The PDK used here is ASAP7 with modified .lib files: the timing, capacitance and power values were changed, while the .lef, .gds and wire RC files are unchanged. All results below are for the modified .lib, and differ from what the original PDK gives.

==> src/rtl/tsv_link_serdes_if.sv <==
// Handshake/bus bundle between self_test, the TSV link serdes and the serial TSV pins.
// master: drives tx_req/tx_data/tsv_rx; slave: the serdes, drives status, tsv_tx and rx_* outputs.
interface tsv_link_serdes_if #(
   parameter int DATA_W = 32
);
   logic              tx_req;
   logic [DATA_W-1:0] tx_data;
   logic              tx_busy;
   logic              tx_done;
   logic              tx_drop;
   logic              tsv_tx;
   logic              tsv_rx;
   logic [DATA_W-1:0] rx_word;
   logic              rx_valid;
   logic              rx_err;
   logic [7:0]        err_cnt;

   modport master (
      output tx_req, tx_data, tsv_rx,
      input  tx_busy, tx_done, tx_drop, tsv_tx,
      input  rx_word, rx_valid, rx_err, err_cnt
   );

   modport slave (
      input  tx_req, tx_data, tsv_rx,
      output tx_busy, tx_done, tx_drop, tsv_tx,
      output rx_word, rx_valid, rx_err, err_cnt
   );
endinterface

==> src/rtl/tsv_link_serdes.sv <==
// Inter-layer TSV link: serialises self_test words onto a 1-bit TSV and deserialises the
// adjacent layer's frames, holding each good word on rx_word for HOLD_CYC cycles.
// Ports: clk, rst (sync, active high), bus (slave modport: tx_req/tx_data in, tx_busy/
// tx_done/tx_drop/tsv_tx out, tsv_rx in, rx_word/rx_valid/rx_err/err_cnt out).
module tsv_link_serdes #(
   parameter int DATA_W   = 32,
   parameter int BIT_DIV  = 4,
   parameter int HOLD_CYC = 4
) (
   input logic               clk,
   input logic               rst,
   tsv_link_serdes_if.slave  bus
);
   localparam int FW  = DATA_W + 3;
   localparam int IW  = $clog2(FW);
   localparam int CW  = $clog2(BIT_DIV);
   localparam int RIW = (DATA_W > 1) ? $clog2(DATA_W) : 1;
   localparam int HW  = $clog2(HOLD_CYC + 1);

   typedef enum logic {TX_IDLE, TX_SHIFT} tx_state_t;
   typedef enum logic [2:0] {RX_IDLE, RX_START, RX_DATA, RX_PAR, RX_STOP} rx_state_t;

   tx_state_t         tx_state;
   logic [CW-1:0]     tx_cnt;
   logic [IW-1:0]     tx_idx;
   logic [DATA_W+1:0] tx_sh;

   rx_state_t         rx_state;
   logic              sync1, sync2;
   logic [CW-1:0]     rx_cnt;
   logic [RIW-1:0]    rx_idx;
   logic [DATA_W-1:0] rx_sh;
   logic              rx_par;
   logic [HW-1:0]     hold_cnt;

   // tx_sh holds the bits after the start bit: data, parity, stop (LSB first).
   always_ff @(posedge clk) begin
      if (rst) begin
         tx_state    <= TX_IDLE;
         tx_cnt      <= '0;
         tx_idx      <= '0;
         tx_sh       <= '0;
         bus.tsv_tx  <= 1'b1;
         bus.tx_busy <= 1'b0;
         bus.tx_done <= 1'b0;
         bus.tx_drop <= 1'b0;
      end else begin
         bus.tx_done <= 1'b0;
         bus.tx_drop <= 1'b0;
         unique case (tx_state)
            TX_IDLE: begin
               if (bus.tx_req) begin
                  tx_sh       <= {1'b1, ^bus.tx_data, bus.tx_data};
                  bus.tsv_tx  <= 1'b0;
                  bus.tx_busy <= 1'b1;
                  tx_cnt      <= '0;
                  tx_idx      <= '0;
                  tx_state    <= TX_SHIFT;
               end
            end
            TX_SHIFT: begin
               if (bus.tx_req) bus.tx_drop <= 1'b1;
               if (tx_cnt == CW'(BIT_DIV - 1)) begin
                  tx_cnt <= '0;
                  if (tx_idx == IW'(FW - 1)) begin
                     tx_state    <= TX_IDLE;
                     bus.tx_busy <= 1'b0;
                     bus.tx_done <= 1'b1;
                     bus.tsv_tx  <= 1'b1;
                  end else begin
                     tx_idx     <= tx_idx + 1'b1;
                     bus.tsv_tx <= tx_sh[0];
                     tx_sh      <= {1'b1, tx_sh[DATA_W+1:1]};
                  end
               end else begin
                  tx_cnt <= tx_cnt + 1'b1;
               end
            end
            default: tx_state <= TX_IDLE;
         endcase
      end
   end

   // Hold countdown runs first; a good stop sample below overrides it and restarts.
   always_ff @(posedge clk) begin
      if (rst) begin
         rx_state     <= RX_IDLE;
         sync1        <= 1'b1;
         sync2        <= 1'b1;
         rx_cnt       <= '0;
         rx_idx       <= '0;
         rx_sh        <= '0;
         rx_par       <= 1'b0;
         hold_cnt     <= '0;
         bus.rx_word  <= '0;
         bus.rx_valid <= 1'b0;
         bus.rx_err   <= 1'b0;
         bus.err_cnt  <= '0;
      end else begin
         sync1      <= bus.tsv_rx;
         sync2      <= sync1;
         bus.rx_err <= 1'b0;
         if (hold_cnt == HW'(1)) begin
            hold_cnt     <= '0;
            bus.rx_word  <= '0;
            bus.rx_valid <= 1'b0;
         end else if (hold_cnt != '0) begin
            hold_cnt <= hold_cnt - 1'b1;
         end
         unique case (rx_state)
            RX_IDLE: begin
               if (!sync2) begin
                  rx_cnt   <= '0;
                  rx_state <= RX_START;
               end
            end
            RX_START: begin
               if (rx_cnt == CW'(BIT_DIV / 2 - 1)) begin
                  rx_cnt   <= '0;
                  rx_idx   <= '0;
                  rx_state <= sync2 ? RX_IDLE : RX_DATA;
               end else begin
                  rx_cnt <= rx_cnt + 1'b1;
               end
            end
            RX_DATA: begin
               if (rx_cnt == CW'(BIT_DIV - 1)) begin
                  rx_cnt <= '0;
                  rx_sh  <= {sync2, rx_sh[DATA_W-1:1]};
                  if (rx_idx == RIW'(DATA_W - 1)) rx_state <= RX_PAR;
                  else rx_idx <= rx_idx + 1'b1;
               end else begin
                  rx_cnt <= rx_cnt + 1'b1;
               end
            end
            RX_PAR: begin
               if (rx_cnt == CW'(BIT_DIV - 1)) begin
                  rx_cnt   <= '0;
                  rx_par   <= sync2;
                  rx_state <= RX_STOP;
               end else begin
                  rx_cnt <= rx_cnt + 1'b1;
               end
            end
            RX_STOP: begin
               if (rx_cnt == CW'(BIT_DIV - 1)) begin
                  rx_cnt   <= '0;
                  rx_state <= RX_IDLE;
                  if (sync2 && (rx_par == ^rx_sh)) begin
                     bus.rx_word  <= rx_sh;
                     bus.rx_valid <= 1'b1;
                     hold_cnt     <= HW'(HOLD_CYC);
                  end else begin
                     bus.rx_err <= 1'b1;
                     if (bus.err_cnt != 8'hFF) bus.err_cnt <= bus.err_cnt + 1'b1;
                  end
               end else begin
                  rx_cnt <= rx_cnt + 1'b1;
               end
            end
            default: rx_state <= RX_IDLE;
         endcase
      end
   end
endmodule

==> src/flat_wrapper.sv <==
// flat-port wrapper written by rule: the top's interface ports become plain ports
module tsv_link_serdes_flat 
#(
   parameter int DATA_W   = 32,
   parameter int BIT_DIV  = 4,
   parameter int HOLD_CYC = 4
)
  (clk, rst, bus_tx_req, bus_tx_data, bus_tsv_rx, bus_tx_busy, bus_tx_done, bus_tx_drop, bus_tsv_tx, bus_rx_word, bus_rx_valid, bus_rx_err, bus_err_cnt);
  tsv_link_serdes_if #(.DATA_W(DATA_W)) bus_i ();
  input logic clk;
  input logic rst;
  input wire logic [$bits(bus_i.tx_req)-1:0] bus_tx_req;
  input wire logic [$bits(bus_i.tx_data)-1:0] bus_tx_data;
  input wire logic [$bits(bus_i.tsv_rx)-1:0] bus_tsv_rx;
  output wire logic [$bits(bus_i.tx_busy)-1:0] bus_tx_busy;
  output wire logic [$bits(bus_i.tx_done)-1:0] bus_tx_done;
  output wire logic [$bits(bus_i.tx_drop)-1:0] bus_tx_drop;
  output wire logic [$bits(bus_i.tsv_tx)-1:0] bus_tsv_tx;
  output wire logic [$bits(bus_i.rx_word)-1:0] bus_rx_word;
  output wire logic [$bits(bus_i.rx_valid)-1:0] bus_rx_valid;
  output wire logic [$bits(bus_i.rx_err)-1:0] bus_rx_err;
  output wire logic [$bits(bus_i.err_cnt)-1:0] bus_err_cnt;
  assign bus_i.tx_req = bus_tx_req;
  assign bus_i.tx_data = bus_tx_data;
  assign bus_i.tsv_rx = bus_tsv_rx;
  assign bus_tx_busy = bus_i.tx_busy;
  assign bus_tx_done = bus_i.tx_done;
  assign bus_tx_drop = bus_i.tx_drop;
  assign bus_tsv_tx = bus_i.tsv_tx;
  assign bus_rx_word = bus_i.rx_word;
  assign bus_rx_valid = bus_i.rx_valid;
  assign bus_rx_err = bus_i.rx_err;
  assign bus_err_cnt = bus_i.err_cnt;
  tsv_link_serdes #(.DATA_W(DATA_W), .BIT_DIV(BIT_DIV), .HOLD_CYC(HOLD_CYC)) u_core (.clk(clk), .rst(rst), .bus(bus_i));
endmodule
==> config.mk <==
export PLATFORM = asap7
export DESIGN_NAME = tsv_link_serdes_flat
export DESIGN_NICKNAME = d
export VERILOG_FILES = /design/src/rtl/tsv_link_serdes_if.sv /design/src/rtl/tsv_link_serdes.sv /design/src/flat_wrapper.sv
export SDC_FILE = /design/constraint.sdc
export NUM_CORES = 1
export LEC_CHECK = 0
export ABC_AREA = 1
export BUFFER_PORTS_ARGS = -buffer_cell BUFx4_ASAP7_75t_R
export CAP_MARGIN = 30
export CORE_ASPECT_RATIO = 1.25
export CORE_UTILIZATION = 45
export CORNER = TC
export DETAILED_ROUTE_END_ITERATION = 10
export HOLD_SLACK_MARGIN = 2.0
export PLACE_DENSITY = 0.79
export SLEW_MARGIN = 0
export SYNTH_ARGS = -nofsm -noshare
export SYNTH_HDL_FRONTEND = slang
export SYNTH_SLANG_ARGS = --single-unit
export TC_NLDM_LIB_FILES = /design/modified/asap7sc7p5t_AO_RVT_TT_nldm_211120.lib /design/modified/asap7sc7p5t_INVBUF_RVT_TT_nldm_220122.lib /design/modified/asap7sc7p5t_OA_RVT_TT_nldm_211120.lib /design/modified/asap7sc7p5t_SIMPLE_RVT_TT_nldm_211120.lib /design/modified/asap7sc7p5t_SEQ_RVT_TT_nldm_220123.lib
export TNS_END_PERCENT = 1
==> constraint.sdc <==
# times in ps, capacitances in fF
create_clock -name clk -period 250 [get_ports clk]
set_input_delay 12.5 -clock clk [delete_from_list [all_inputs] [get_ports clk]]
set_output_delay 12.5 -clock clk [all_outputs]
set_load 0.5 [all_outputs]
==> asap7_excerpts/config.mk <==
# From asap7/config.mk (excerpt)
# A value set with ?= is a default, which the design's own settings replace.
export DONT_USE_CELLS          = *x1p*_ASAP7* *xp*_ASAP7*
export DONT_USE_CELLS          += SDF* ICG*
export PLACE_DENSITY ?= 0.60
export MIN_ROUTING_LAYER       ?= M2
export MIN_CLK_ROUTING_LAYER   ?= M4
export MAX_ROUTING_LAYER       ?= M7
==> asap7_excerpts/tech.lef <==
# From asap7/lef/asap7_tech_1x_201209.lef (excerpt)
LAYER M1
  TYPE ROUTING ;
  DIRECTION VERTICAL ;
  PITCH 0.036 ;
  WIDTH 0.018 ;
END M1
LAYER M2
  TYPE ROUTING ;
  DIRECTION HORIZONTAL ;
  WIDTH 0.018 ;
  PITCH 0.045 0.036 ;
END M2
LAYER M3
  TYPE ROUTING ;
  DIRECTION VERTICAL ;
  PITCH 0.036 ;
  WIDTH 0.018 ;
END M3
LAYER M4
  TYPE ROUTING ;
  DIRECTION HORIZONTAL ;
  PITCH 0.048 ;
  WIDTH 0.024 ;
END M4
LAYER M5
  TYPE ROUTING ;
  DIRECTION VERTICAL ;
  PITCH 0.048 ;
  WIDTH 0.024 ;
END M5
LAYER M6
  TYPE ROUTING ;
  DIRECTION HORIZONTAL ;
  PITCH 0.064 ;
  WIDTH 0.032 ;
END M6
LAYER M7
  TYPE ROUTING ;
  DIRECTION VERTICAL ;
  PITCH 0.064 ;
  WIDTH 0.032 ;
  TYPE ROUTING ;
  DIRECTION VERTICAL ;
END M7
# From asap7/lef/asap7sc7p5t_28_R_1x_220121a.lef (excerpt)
SITE asap7sc7p5t
  CLASS CORE ;
  SIZE 0.054 BY 0.270 ;
END asap7sc7p5t
==> asap7_excerpts/setRC.tcl <==
# From asap7/setRC.tcl (excerpt)
# kohm/um and fF/um, for estimates until the routed wires are extracted.
set_layer_rc -layer M2 -resistance 4.62311E-02 -capacitance 1.84542E-01
set_layer_rc -layer M3 -resistance 3.63251E-02 -capacitance 1.53955E-01
set_layer_rc -layer M4 -resistance 2.03083E-02 -capacitance 1.89434E-01
set_layer_rc -layer M5 -resistance 1.93005E-02 -capacitance 1.71593E-01
set_layer_rc -layer M6 -resistance 1.18619E-02 -capacitance 1.76146E-01
set_layer_rc -layer M7 -resistance 1.25311E-02 -capacitance 1.47030E-01
set_wire_rc -signal -resistance 3.23151E-02 -capacitance 1.73323E-01
set_wire_rc -clock -resistance 5.13971E-02 -capacitance 1.44549E-01
==> asap7_excerpts/modified/cells.lib <==
/* modified .lib (not the original values) */
/* An excerpt, not the whole library; the values are the modified ones that the flow read. Cells:
   for some kinds of gate, the type with the most total area after synthesis. Some cells of the
   worst setup path after layout are included. Some of that path's arcs have their delay table, with
   only the index points near the path's slews and loads. Where several tables fit an arc's edges,
   the slowest sets its delay; tables that set no delay on this path are left out. Further tables
   are examples, with their first few index points only. Units and nominal conditions, the same in
   each file, are given once. Other cells, attributes and tables are omitted. */
/* /design/modified/asap7sc7p5t_AO_RVT_TT_nldm_211120.lib (modified) */
library (asap7sc7p5t_AO_RVT_TT_nldm_211120) {
  delay_model : table_lookup;
  capacitive_load_unit (1,ff);
  leakage_power_unit : "1pW";
  time_unit : "1ps";
  voltage_unit : "1V";
  nom_voltage : 0.7;
  lu_table_template (delay_template_7x7_x1) {
    variable_1 : input_net_transition;
    variable_2 : total_output_net_capacitance;
  }
  cell (AO21x1_ASAP7_75t_R) {
    area : 0.08748;
    leakage_power () {
      value : 111.626;
    }
    pin (Y) {
      direction : output;
      function : "(A1 * A2) + (B)";
      max_capacitance : 46.08;
      timing () {
        related_pin : "A1";
        timing_sense : positive_unate;
        timing_type : combinational;
        cell_rise (delay_template_7x7_x1) {
          index_1 ("5, 10");
          index_2 ("0.72, 1.44, 2.88");
          values ( \
            "19.5211, 23.3525, 30.3147", \
            "20.8182, 24.6478, 31.6036" \
          );
        }
      }
    }
    pin (A1) {
      direction : input;
      capacitance : 0.811796;
      rise_capacitance : 0.811796;
      fall_capacitance : 0.799319;
    }
    pin (A2) {
      direction : input;
      capacitance : 0.832229;
      rise_capacitance : 0.832229;
      fall_capacitance : 0.831631;
    }
    pin (B) {
      direction : input;
      capacitance : 0.833276;
      rise_capacitance : 0.824185;
      fall_capacitance : 0.833276;
    }
  }
}
/* /design/modified/asap7sc7p5t_INVBUF_RVT_TT_nldm_220122.lib (modified) */
library (asap7sc7p5t_INVBUF_RVT_TT_nldm_211120) {
  lu_table_template (delay_template_7x7_x1) {
    variable_1 : input_net_transition;
    variable_2 : total_output_net_capacitance;
  }
  cell (BUFx2_ASAP7_75t_R) {
    area : 0.0729;
    leakage_power () {
      value : 84.5841;
    }
    pin (Y) {
      direction : output;
      function : "A";
      max_capacitance : 92.16;
    }
    pin (A) {
      direction : input;
      capacitance : 0.780047;
      rise_capacitance : 0.780047;
      fall_capacitance : 0.779976;
    }
  }
  cell (BUFx6f_ASAP7_75t_R) {
    area : 0.1458;
    pin (Y) {
      direction : output;
      function : "A";
      max_capacitance : 184.32;
      timing () {
        related_pin : "A";
        timing_sense : positive_unate;
        timing_type : combinational;
        cell_fall (delay_template_7x7_x1) {
          index_1 ("10, 20, 40");
          index_2 ("5.76, 11.52, 23.04, 46.08");
          values ( \
            "13.756, 16.3555, 20.9933, 29.8422", \
            "16.2004, 18.8002, 23.427, 32.2629", \
            "20.4256, 23.1157, 27.7804, 36.6046" \
          );
        }
      }
    }
    pin (A) {
      direction : input;
      capacitance : 1.75619;
      rise_capacitance : 1.75447;
      fall_capacitance : 1.75619;
    }
  }
  cell (INVx1_ASAP7_75t_R) {
    area : 0.04374;
    leakage_power () {
      value : 45.0197;
    }
    pin (Y) {
      direction : output;
      function : "!A";
      max_capacitance : 46.08;
      timing () {
        related_pin : "A";
        timing_sense : negative_unate;
        timing_type : combinational;
        cell_rise (delay_template_7x7_x1) {
          index_1 ("5, 10");
          index_2 ("0.72, 1.44");
          values ( \
            "4.48965, 6.39681", \
            "5.65458, 7.55034" \
          );
        }
      }
    }
    pin (A) {
      direction : input;
      capacitance : 0.849301;
      rise_capacitance : 0.849301;
      fall_capacitance : 0.848916;
    }
  }
}
/* /design/modified/asap7sc7p5t_OA_RVT_TT_nldm_211120.lib (modified) */
library (asap7sc7p5t_OA_RVT_TT_nldm_211120) {
  lu_table_template (delay_template_7x7_x1) {
    variable_1 : input_net_transition;
    variable_2 : total_output_net_capacitance;
  }
  cell (OA211x2_ASAP7_75t_R) {
    area : 0.11664;
    leakage_power () {
      value : 95.0676;
    }
    pin (Y) {
      direction : output;
      function : "(A1 * B * C) + (A2 * B * C)";
      max_capacitance : 92.16;
      timing () {
        related_pin : "A1";
        timing_sense : positive_unate;
        timing_type : combinational;
        cell_rise (delay_template_7x7_x1) {
          index_1 ("5, 10");
          index_2 ("1.44, 2.88, 5.76");
          values ( \
            "20.3184, 23.5519, 28.9507", \
            "21.4066, 24.6443, 30.0366" \
          );
        }
      }
    }
    pin (A1) {
      direction : input;
      capacitance : 0.600353;
      rise_capacitance : 0.594241;
      fall_capacitance : 0.600353;
    }
    pin (A2) {
      direction : input;
      capacitance : 0.635797;
      rise_capacitance : 0.635481;
      fall_capacitance : 0.635797;
    }
    pin (B) {
      direction : input;
      capacitance : 0.484389;
      rise_capacitance : 0.484389;
      fall_capacitance : 0.476685;
    }
    pin (C) {
      direction : input;
      capacitance : 0.497478;
      rise_capacitance : 0.497478;
      fall_capacitance : 0.486903;
    }
  }
}
/* /design/modified/asap7sc7p5t_SIMPLE_RVT_TT_nldm_211120.lib (modified) */
library (asap7sc7p5t_SIMPLE_RVT_TT_nldm_211120) {
  lu_table_template (delay_template_7x7_x1) {
    variable_1 : input_net_transition;
    variable_2 : total_output_net_capacitance;
  }
  power_lut_template (power_template_7x7_x1) {
    variable_1 : input_transition_time;
    variable_2 : total_output_net_capacitance;
  }
  cell (AND2x2_ASAP7_75t_R) {
    area : 0.08748;
    leakage_power () {
      value : 106.348;
    }
    pin (Y) {
      direction : output;
      function : "(A * B)";
      max_capacitance : 92.16;
      timing () {
        related_pin : "A";
        timing_sense : positive_unate;
        timing_type : combinational;
        cell_rise (delay_template_7x7_x1) {
          index_1 ("5, 10");
          index_2 ("1.44, 2.88, 5.76");
          values ( \
            "19.033, 22.5426, 28.6403", \
            "20.2194, 23.7184, 29.8396" \
          );
        }
      }
    }
    pin (A) {
      direction : input;
      capacitance : 0.579991;
      rise_capacitance : 0.579991;
      fall_capacitance : 0.564124;
    }
    pin (B) {
      direction : input;
      capacitance : 0.631586;
      rise_capacitance : 0.63123;
      fall_capacitance : 0.631586;
    }
  }
  cell (NAND2x1_ASAP7_75t_R) {
    area : 0.08748;
    leakage_power () {
      value : 100.359;
    }
    pin (Y) {
      direction : output;
      function : "(!A) + (!B)";
      max_capacitance : 46.08;
      timing () {
        related_pin : "B";
        timing_sense : negative_unate;
        timing_type : combinational;
        cell_rise (delay_template_7x7_x1) {
          index_1 ("5, 10, 20");
          index_2 ("0.72, 1.44, 2.88");
          values ( \
            "5.21978, 7.11921, 10.7533", \
            "6.30044, 8.16453, 11.8062", \
            "8.25121, 10.4035, 14.0439" \
          );
        }
      }
      internal_power () {
        related_pin : "B";
        rise_power (power_template_7x7_x1) {
          index_1 ("5, 10");
          index_2 ("0.72, 1.44, 2.88");
          values ( \
            "0.106642, 0.110884, 0.11432", \
            "0.102447, 0.105771, 0.109615" \
          );
        }
      }
    }
    pin (A) {
      direction : input;
      capacitance : 1.00008;
      rise_capacitance : 1.00008;
      fall_capacitance : 0.963511;
    }
    pin (B) {
      direction : input;
      capacitance : 1.00023;
      rise_capacitance : 0.998731;
      fall_capacitance : 1.00023;
    }
  }
  cell (NOR2x1_ASAP7_75t_R) {
    area : 0.08748;
    leakage_power () {
      value : 79.6009;
    }
    pin (Y) {
      direction : output;
      function : "(!A * !B)";
      max_capacitance : 46.08;
      internal_power () {
        related_pin : "B";
        rise_power (power_template_7x7_x1) {
          index_1 ("5, 10");
          index_2 ("0.72, 1.44, 2.88");
          values ( \
            "0.125445, 0.127903, 0.12967", \
            "0.121468, 0.12525, 0.1263" \
          );
        }
      }
    }
    pin (A) {
      direction : input;
      capacitance : 1.01137;
      rise_capacitance : 0.97338;
      fall_capacitance : 1.01137;
    }
    pin (B) {
      direction : input;
      capacitance : 1.02735;
      rise_capacitance : 1.02735;
      fall_capacitance : 1.02486;
    }
  }
  cell (NOR2x2_ASAP7_75t_R) {
    area : 0.1458;
    pin (Y) {
      direction : output;
      function : "(!A * !B)";
      max_capacitance : 92.16;
      timing () {
        related_pin : "B";
        timing_sense : negative_unate;
        timing_type : combinational;
        cell_rise (delay_template_7x7_x1) {
          index_1 ("10, 20, 40");
          index_2 ("1.44, 2.88");
          values ( \
            "6.52803, 8.49644", \
            "8.20261, 10.5666", \
            "10.443, 13.5272" \
          );
        }
      }
    }
    pin (A) {
      direction : input;
      capacitance : 1.9501;
      rise_capacitance : 1.88127;
      fall_capacitance : 1.9501;
    }
    pin (B) {
      direction : input;
      capacitance : 2.07134;
      rise_capacitance : 2.07134;
      fall_capacitance : 2.06396;
    }
  }
  cell (OR3x1_ASAP7_75t_R) {
    area : 0.08748;
    leakage_power () {
      value : 75.0777;
    }
    pin (Y) {
      direction : output;
      function : "(A) + (B) + (C)";
      max_capacitance : 46.08;
      timing () {
        related_pin : "A";
        timing_sense : positive_unate;
        timing_type : combinational;
        cell_rise (delay_template_7x7_x1) {
          index_1 ("5, 10, 20");
          index_2 ("0.72, 1.44");
          values ( \
            "15.9656, 19.638", \
            "17.9765, 21.6419", \
            "21.4265, 25.1008" \
          );
        }
      }
    }
    pin (A) {
      direction : input;
      capacitance : 0.739386;
      rise_capacitance : 0.739386;
      fall_capacitance : 0.736765;
    }
    pin (B) {
      direction : input;
      capacitance : 0.691328;
      rise_capacitance : 0.677179;
      fall_capacitance : 0.691328;
    }
    pin (C) {
      direction : input;
      capacitance : 0.691685;
      rise_capacitance : 0.676216;
      fall_capacitance : 0.691685;
    }
  }
  cell (XNOR2x2_ASAP7_75t_R) {
    area : 0.16038;
    pin (Y) {
      direction : output;
      function : "(A * B) + (!A * !B)";
      max_capacitance : 92.16;
      timing () {
        related_pin : "B";
        timing_sense : negative_unate;
        timing_type : combinational;
        when : "!A";
        cell_fall (delay_template_7x7_x1) {
          index_1 ("10, 20, 40, 80");
          index_2 ("1.44, 2.88, 5.76");
          values ( \
            "38.8183, 42.7646, 49.2464", \
            "41.6796, 45.6525, 52.1257", \
            "45.9564, 49.924, 56.3919", \
            "52.0923, 56.0312, 62.4793" \
          );
        }
      }
    }
    pin (A) {
      direction : input;
      capacitance : 1.01156;
      rise_capacitance : 1.00713;
      fall_capacitance : 1.01156;
    }
    pin (B) {
      direction : input;
      capacitance : 0.977962;
      rise_capacitance : 0.977962;
      fall_capacitance : 0.869201;
    }
  }
  cell (XOR2x2_ASAP7_75t_R) {
    area : 0.16038;
    leakage_power () {
      value : 227.33;
    }
    pin (Y) {
      direction : output;
      function : "(A * !B) + (!A * B)";
      max_capacitance : 92.16;
    }
    pin (A) {
      direction : input;
      capacitance : 0.95767;
      rise_capacitance : 0.872713;
      fall_capacitance : 0.95767;
    }
    pin (B) {
      direction : input;
      capacitance : 1.01091;
      rise_capacitance : 1.01091;
      fall_capacitance : 1.00291;
    }
  }
}
/* /design/modified/asap7sc7p5t_SEQ_RVT_TT_nldm_220123.lib (modified) */
library (asap7sc7p5t_SEQ_RVT_TT_nldm_220123) {
  lu_table_template (delay_template_7x7) {
    variable_1 : input_net_transition;
    variable_2 : total_output_net_capacitance;
  }
  power_lut_template (passive_power_template_7x1) {
    variable_1 : input_transition_time;
  }
  cell (DFFHQNx1_ASAP7_75t_R) {
    area : 0.2916;
    leakage_power () {
      value : 181.492;
    }
    pin (QN) {
      direction : output;
      function : "IQN";
      max_capacitance : 46.08;
    }
    pin (CLK) {
      direction : input;
      capacitance : 0.612409;
      rise_capacitance : 0.612062;
      fall_capacitance : 0.612409;
      internal_power () {
        when : "(!D * !QN)";
        fall_power (passive_power_template_7x1) {
          index_1 ("5, 10");
          values ( \
            "0.390209, 0.387875" \
          );
        }
      }
    }
    pin (D) {
      direction : input;
      capacitance : 0.72088;
      rise_capacitance : 0.72088;
      fall_capacitance : 0.716861;
    }
    ff (IQN,IQNN) {
      clocked_on : "CLK";
      next_state : "!D";
    }
  }
  cell (DFFHQNx2_ASAP7_75t_R) {
    area : 0.30618;
    pin (QN) {
      direction : output;
      function : "IQN";
      max_capacitance : 92.16;
      timing () {
        related_pin : "CLK";
        timing_sense : non_unate;
        timing_type : rising_edge;
        cell_rise (delay_template_7x7) {
          index_1 ("10, 20");
          index_2 ("2.88, 5.76, 11.52");
          values ( \
            "54.1804, 62.0355, 74.6694", \
            "57.028, 64.8853, 77.5192" \
          );
        }
      }
    }
    pin (CLK) {
      direction : input;
      capacitance : 0.612568;
      rise_capacitance : 0.612568;
      fall_capacitance : 0.612126;
    }
    pin (D) {
      direction : input;
      capacitance : 0.721147;
      rise_capacitance : 0.721147;
      fall_capacitance : 0.717077;
    }
    ff (IQN,IQNN) {
      clocked_on : "CLK";
      next_state : "!D";
    }
  }
}
(results with the modified .lib)
[After elaboration in Yosys (flattened, before gate mapping)]
Index checks and enable logic that the tools add are counted.
Word-level totals
  bits in registers: 137
  latch bits: 0
  memory bits (writable): 0
  bits in read-only memories: 0
  memories: 0
Operators by class
  $add $sub $neg: 6
  multipliers: 0
  divide/modulo/power cells: 0
  order comparisons: 0
  eq/ne operators: 23
  shift-type cells: 0
  muxes and demuxes: 54
  bitwise operators: 5
  reduce and logical (&&, ||, !) cells: 20
Operators with widths (count)
  two-way mux 32 bit: 4
  two-way mux 34 bit: 3
  one-hot mux 34 bit (2 select lines): 1
  XOR reduction 32 bit: 2
  two-way mux 3 bit: 11
  two-way mux 6 bit: 3
  two-way mux 1 bit: 15
  two-way mux 5 bit: 3
  one-hot mux 3 bit (5 select lines): 1
  two-way mux 2 bit: 6
  inequality test 2 bit (second input constant): 6
  one-hot mux 6 bit (2 select lines): 1
  inequality test 2 x 1 -> 1 bit (second input constant): 5
  one-hot mux 5 bit (2 select lines): 1
  OR reduction 3 bit: 3
  adder 8 x 1 -> 8 bit (second input constant): 1
  inequality test 8 bit (second input constant): 1
  AND reduction 2 bit: 4
  AND reduction 4 bit: 2
  adder 6 x 1 -> 6 bit (second input constant): 1
  equality test 3 x 1 -> 1 bit (second input constant): 2
  equality test 3 x 2 -> 1 bit (second input constant): 2
  equality test 6 bit (second input constant): 1
  one-hot mux 1 bit (2 select lines): 3
  18 further kinds: 26

[Logic depth before layout (Yosys ltp)]
  depth in word-level cells: 6
  depth in mapped cells: 17
  gate-level depth less buffers: 16

[Worst setup path before layout]
Ideal clock, no wire load.
  path type: flip-flop to flip-flop
  from: reg u_core.rx_sh[10]
  to: reg u_core.bus.rx_word[5] (netlist name)
  arrival: 250.7 ps
  path slack: -14.4 ps
  cell stages (with the launch flop): 14
  period minus slack after synthesis: 264.4 ps
  path through: DFFHQNx1 XNOR2x2 NAND2x1 NAND2x1 NAND2x1 NAND2x1 NAND3x1 NAND2x1 NAND2x2 NAND3x2 NOR2x2 BUFx6f NOR2x1 NOR2x1
On the way
  longest elaborated chain between the ends: 6
Ends and longest elaborated chain
  start: declaration: RTL line tsv_link_serdes.sv:32  | logic [DATA_W-1:0] rx_sh;
  start signal: assignment: RTL line tsv_link_serdes.sv:129  | rx_sh <= {sync2, rx_sh[DATA_W-1:1]};
  XOR reduction 32 bit: RTL line tsv_link_serdes.sv:149  | if (sync2 && (rx_par == ^rx_sh)) begin
  equality test 1 bit: RTL line tsv_link_serdes.sv:149
  logical AND 1 bit: RTL line tsv_link_serdes.sv:149
  two-way mux 32 bit: RTL line tsv_link_serdes.sv:149
  two-way mux 32 bit: RTL line tsv_link_serdes.sv:146  | if (rx_cnt == CW'(BIT_DIV - 1)) begin
  two-way mux 32 bit: RTL line tsv_link_serdes.sv:110  | unique case (rx_state)
Every way passes these cells.
A chain may end at the register's enable or synchronous reset.

[Worst setup path in the final report]
  from: reg u_core.rx_sh[11]
  to: reg u_core.bus.rx_word[20] (netlist name)
On the way
  longest elaborated chain between the ends: 6
Ends and longest elaborated chain (RTL line)
  XOR reduction 32 bit: tsv_link_serdes.sv:149
  equality test 1 bit: tsv_link_serdes.sv:149
  logical AND 1 bit: tsv_link_serdes.sv:149
  two-way mux 32 bit: tsv_link_serdes.sv:149
  two-way mux 32 bit: tsv_link_serdes.sv:146
  two-way mux 32 bit: tsv_link_serdes.sv:110
Every way passes these cells.

[Use of the excerpt's cells after synthesis]
Cells by type
  DFFHQNx1: count 137, area 39.949 um^2
  NAND2x1: count 273, area 23.882 um^2
  NOR2x1: count 185, area 16.184 um^2
  OA211x2: count 69, area 8.048 um^2
  INVx1: count 129, area 5.642 um^2
  XOR2x2: count 25, area 4.010 um^2
  AO21x1: count 40, area 3.499 um^2
  XNOR2x2: count 21, area 3.368 um^2
  BUFx2: count 42, area 3.062 um^2
  NOR2x2: count 7, area 1.021 um^2
  AND2x2: count 9, area 0.787 um^2
  OR3x1: count 5, area 0.437 um^2
  BUFx6f: count 2, area 0.292 um^2
  types not in the excerpt (18): count 107, area 14.726 um^2
  total: count 1051, area 124.907 um^2

[Worst setup path after layout, arc by arc]
Loads are pin plus wire capacitance. Wire resistance can move a delay away from a plain table lookup.
Start of the path
  path type: flip-flop to flip-flop
  clock arrival at the launching flip-flop: 66.6 ps
Arcs
  DFFHQNx2: arc CLK->QN, edge in and out rise->rise, wire delay to the input 0.0 ps, input transition 13.8 ps, load 4.57 fF, cell delay 59.7 ps
  XNOR2x2: arc B->Y, edge in and out rise->fall, wire delay to the input 0.2 ps, input transition 32.8 ps, load 2.32 fF, cell delay 46.8 ps
  NAND2x1: arc B->Y, edge in and out fall->rise, wire delay to the input 0.2 ps, input transition 16.7 ps, load 1.13 fF, cell delay 8.7 ps
  NAND2x1: arc B->Y, edge in and out rise->fall, wire delay to the input 0.1 ps, input transition 11.1 ps, load 2.13 fF, cell delay 7.7 ps
  NAND2x1: arc A->Y, edge in and out fall->rise, wire delay to the input 0.1 ps, input transition 10.7 ps, load 1.07 fF, cell delay 8.6 ps
  NAND2x1: arc B->Y, edge in and out rise->fall, wire delay to the input 0.1 ps, input transition 10.1 ps, load 1.31 fF, cell delay 6.1 ps
  NAND3x1: arc C->Y, edge in and out fall->rise, wire delay to the input 0.2 ps, input transition 7.5 ps, load 2.55 fF, cell delay 14.0 ps
  NAND3x1: arc B->Y, edge in and out rise->fall, wire delay to the input 0.3 ps, input transition 21.5 ps, load 3.55 fF, cell delay 12.7 ps
  NAND2x1: arc B->Y, edge in and out fall->rise, wire delay to the input 0.3 ps, input transition 17.9 ps, load 2.12 fF, cell delay 11.6 ps
  NOR2x2: arc B->Y, edge in and out rise->fall, wire delay to the input 0.1 ps, input transition 17.4 ps, load 9.36 fF, cell delay 16.1 ps
  BUFx6f: arc A->Y, edge in and out fall->fall, wire delay to the input 0.5 ps, input transition 25.8 ps, load 16.05 fF, cell delay 19.8 ps
  NAND3x1: arc A->Y, edge in and out fall->rise, wire delay to the input 4.1 ps, input transition 21.9 ps, load 1.09 fF, cell delay 10.5 ps
  NAND2x1: arc B->Y, edge in and out rise->fall, wire delay to the input 0.1 ps, input transition 18.4 ps, load 2.11 fF, cell delay 9.1 ps
  NOR2x2: arc B->Y, edge in and out fall->rise, wire delay to the input 0.2 ps, input transition 21.4 ps, load 0.77 fF, cell delay 7.2 ps
At the end point
  arrival: 311.6 ps
  data required time: 302.7 ps
  path slack: -8.9 ps

(results with the modified .lib)
==> results.txt <==
Outcome: complete, but fails checks
Failing checks: setup timing
CTS tree: built
# rows: 68
Clock Tree Buf Depth: 2
M4 wire length: 120 um
H-tree levels: 4
Period Utilization, post-route: 104%
Largest family of logic cells by synthesized area: simple AND/OR/NAND/NOR gates
Vias in the first global route: 8014
Layout area overhead: 19.3%
Final setup margin: -8.91 ps
Worst-path clk slew: 14 ps
IO Pins: 82
Endpoints failing setup: 40
Crit path max fanout: 11
Hold Path Class: input pin to flop
Synth Register Bits: 137
GRT Overall Usage: 7.11%
Cell Pwr Density: 9140 nW/um^2
Input/output buffers: 81
Clock latency on the worst-skew pair: 67 ps
Max frequency: 3.86 GHz
M3 wire len: 1.04 mm
CP Capture Type: flop
Total power draw: 1.36 mW
Leak: 121 nW
XOR/XNOR share of the synthesized area: 6.61%
Largest net degree at the start of global routing: 92
Primary FF master, synth: DFFHQNx1
Util after Layout: 54.6%
Final routed DRC violation total: 0
Relative slew margins: 51.6%
Number of buffers created by CTS: 17
WS Path Type: flop to flop
WHS Path Cells: 5
Starting Density: 45.8%
CP required: 303 ps
Hold Slack: 6.53 ps
Placer Congestion: 0.543
FF-to-FF Start: u_core.rx_sh[11]
Grt ovf: 0
Final net count: 1246
Std-Cell Core Area: 273 sq um
Seq/Total Area, Yosys: 32.0%
CTS Sinks: 137
Layout cell share with drive strength beyond 1: 31.5%
Die span in x: 16.9 um
Ant diodes: 0
Die Height: 20.6 um
Cell area after synthesis: 125 sq um
DP HPWL: 1.39 mm
Root Buffer: BUFx4
Avg WL per Cell: 1.44 um
Syn_nets: 1087
Min Tclk post-route: 259 ps
DRT Pass-1 Iters: 3
Peak VDD IR: 4.02 mV
Max-Cap Viols: 0
Syn Area/Cell: 0.119 sq um
Starting DRT DRC Count: 125
Detailed-route wire length: 1.96 mm
Worst r2r path cells: 13
Yosys warns: 1
Antenna Nets Post-Route: 0
RSZ-0062 raised after global routing: yes
R2R Setup Slk: -9 ps
Placed inst area: 140 sq um
Die area: 349 sq um
Worst-Margin Slew: 155 ps
Adder-cell share of the synthesized area: 0%
Placed insts: 1280
DR vias/cell: 6.04
Final Max Tran Viols: 0
Final cell count without fillers: 1358
CP Launch Type: flop
Hold Path End: u_core.bus.tx_drop
Asr flop ratio synth: 0%
Cell variety after synth: 31
Final Hold Fails: 0
Simple-gate share of the synthesized area: 41.6%
Reg-to-reg endpoint: u_core.bus.rx_word[20]
M2 wire length: 752 um
Compound-Gate Fraction of Synth Area: 12.0%
Post-Synthesis Cells: 1051
First-pass GRT wire length: 3.38 mm
Via count: 8199
Clock skew: 5.32 ps
Worst hold start: bus_tx_req
WP data arrival: 312 ps
Design Area, Final: 149 sq um
## layout make-up
class | count | area [sq um]
clock inverter | 10 | 0.860
inverter | 131 | 5.82
fill | 1342 | 124
clock buffer | 21 | 4.75
tap | 136 | 3.97
sequential | 137 | 40.0
timing repair buffer | 189 | 18.2
multi-input combinational | 734 | 75.3
## cells in the final DEF, fill, tap and decap left out, drive strengths merged
cell type    n
AND2         9
AND3         7
AND4         2
AO21        40
AO22         2
AOI21        3
BUF        210
DFFHQN     137
INV        141
NAND2      274
NAND3       47
NOR2       192
NOR3         5
OA21        15
OA211       69
OA22         2
OAI21        7
OAI22        1
OR2          3
OR3          5
XNOR2       23
XOR2        28
## cell usage after synthesis (2+ instances only)
cell type / n / area [sq um]
INVx1: 129 / 5.64
NOR3x1: 5 / 0.802
OA211x2: 69 / 8.05
XNOR2x1: 2 / 0.350
AND2x2: 9 / 0.787
NAND2x1: 273 / 23.9
BUFx6f: 2 / 0.292
AO21x1: 40 / 3.50
DFFHQNx1: 137 / 39.9
OR3x1: 5 / 0.437
XOR2x2: 25 / 4.01
NOR2x1: 185 / 16.2
INVx3: 2 / 0.146
OA22x2: 2 / 0.292
AOI21x1: 3 / 0.350
NOR2x2: 7 / 1.02
OA21x2: 15 / 1.53
XOR2x1: 3 / 0.525
AND4x1: 2 / 0.204
OAI21x1: 7 / 0.816
XNOR2x2: 21 / 3.37
NAND3x1: 46 / 7.38
AO22x1: 2 / 0.262
AND3x1: 7 / 0.612
BUFx3: 4 / 0.350
OR2x2: 3 / 0.262
BUFx2: 42 / 3.06
## critical path, stage by stage (launching register included)
cell	delay (ps)
DFFHQNx2	60
XNOR2x2	47
NAND2x1	9
NAND2x1	8
NAND2x1	9
NAND2x1	6
NAND3x1	14
NAND3x1	13
NAND2x1	12
NOR2x2	16
BUFx6f	20
NAND3x1	10
NAND2x1	9
NOR2x2	7
## cells by family after synthesis
logic type	count (synthesis)
AOI/OAI and AO/OA	139
xor gates and xnor gates	51
buffers and inverters	180
DFF	137
and+or+nand+nor	544
## stage by stage
step           TNS [ps]  setup WS (ps)
3_5_place_dp      -76.3          -3.41
2_1_floorplan      -345          -11.1
5_1_grt            -546          -16.6
6_report           -177          -8.91
3_3_place_gp          0          0.277
4_1_cts           -90.8          -5.43
## report_power, final
group	internal [mW]	switching [mW]
Combinational	0.0869	0.149
Sequential	0.462	0.0165
Clock	0.287	0.361
## worst max-delay path by stage
stage | start | endpoint | slack [ps] | cells after the start
2_1_floorplan | u_core.rx_sh[12] | u_core.bus.rx_word[5] | -11 | 13
3_3_place_gp | u_core.rx_sh[11] | u_core.bus.rx_word[2] | 0.3 | 13
3_5_place_dp | u_core.rx_sh[17] | u_core.bus.rx_word[20] | -3 | 16
4_1_cts | u_core.rx_sh[5] | u_core.bus.rx_word[20] | -5 | 16
5_1_grt | u_core.rx_sh[17] | u_core.bus.rx_word[20] | -17 | 16
6_report | u_core.rx_sh[11] | u_core.bus.rx_word[20] | -9 | 13
## registers in the layout, indices dropped and copies added (netlist names)
| name | cells |
|---|---|
| u_core.rx_idx | 5 |
| u_core.bus.rx_err | 1 |
| u_core.tx_idx | 6 |
| u_core.bus.rx_valid | 1 |
| u_core.tx_cnt | 2 |
| u_core.bus.rx_word | 32 |
| u_core.tx_state | 1 |
| u_core.sync2 | 1 |
| u_core.rx_par | 1 |
| u_core.tx_sh | 34 |
| u_core.hold_cnt | 3 |
| u_core.bus.tx_done | 1 |
| u_core.rx_state | 3 |
| u_core.sync1 | 1 |
| u_core.bus.tsv_tx | 1 |
| u_core.rx_sh | 32 |
| u_core.rx_cnt | 2 |
| u_core.bus.tx_busy | 1 |
| u_core.bus.tx_drop | 1 |
| u_core.bus.err_cnt | 8 |
## metal layers
metal | GRT usage, % | part of all wire, % | up-vias
M7 | 0 | 0 | -
M6 | 0 | 0 | 0
M5 | 1.73 | 2.0 | 0
M4 | 2.28 | 6.1 | 46
M3 | 15.5 | 53 | 239
M2 | 14.8 | 38 | 4342
M1 | - | - | 3572
## what timing repair did
action	in CTS	in global routing
pin swaps	2	3
resized for setup	0	5
setup buffers	1	1
gates cloned	0	0
hold buffers	45	0
endpoints found under the setup margin	37	48
endpoints found under the hold margin	45	0
Note: power is estimated with default switching activity, not from simulation.
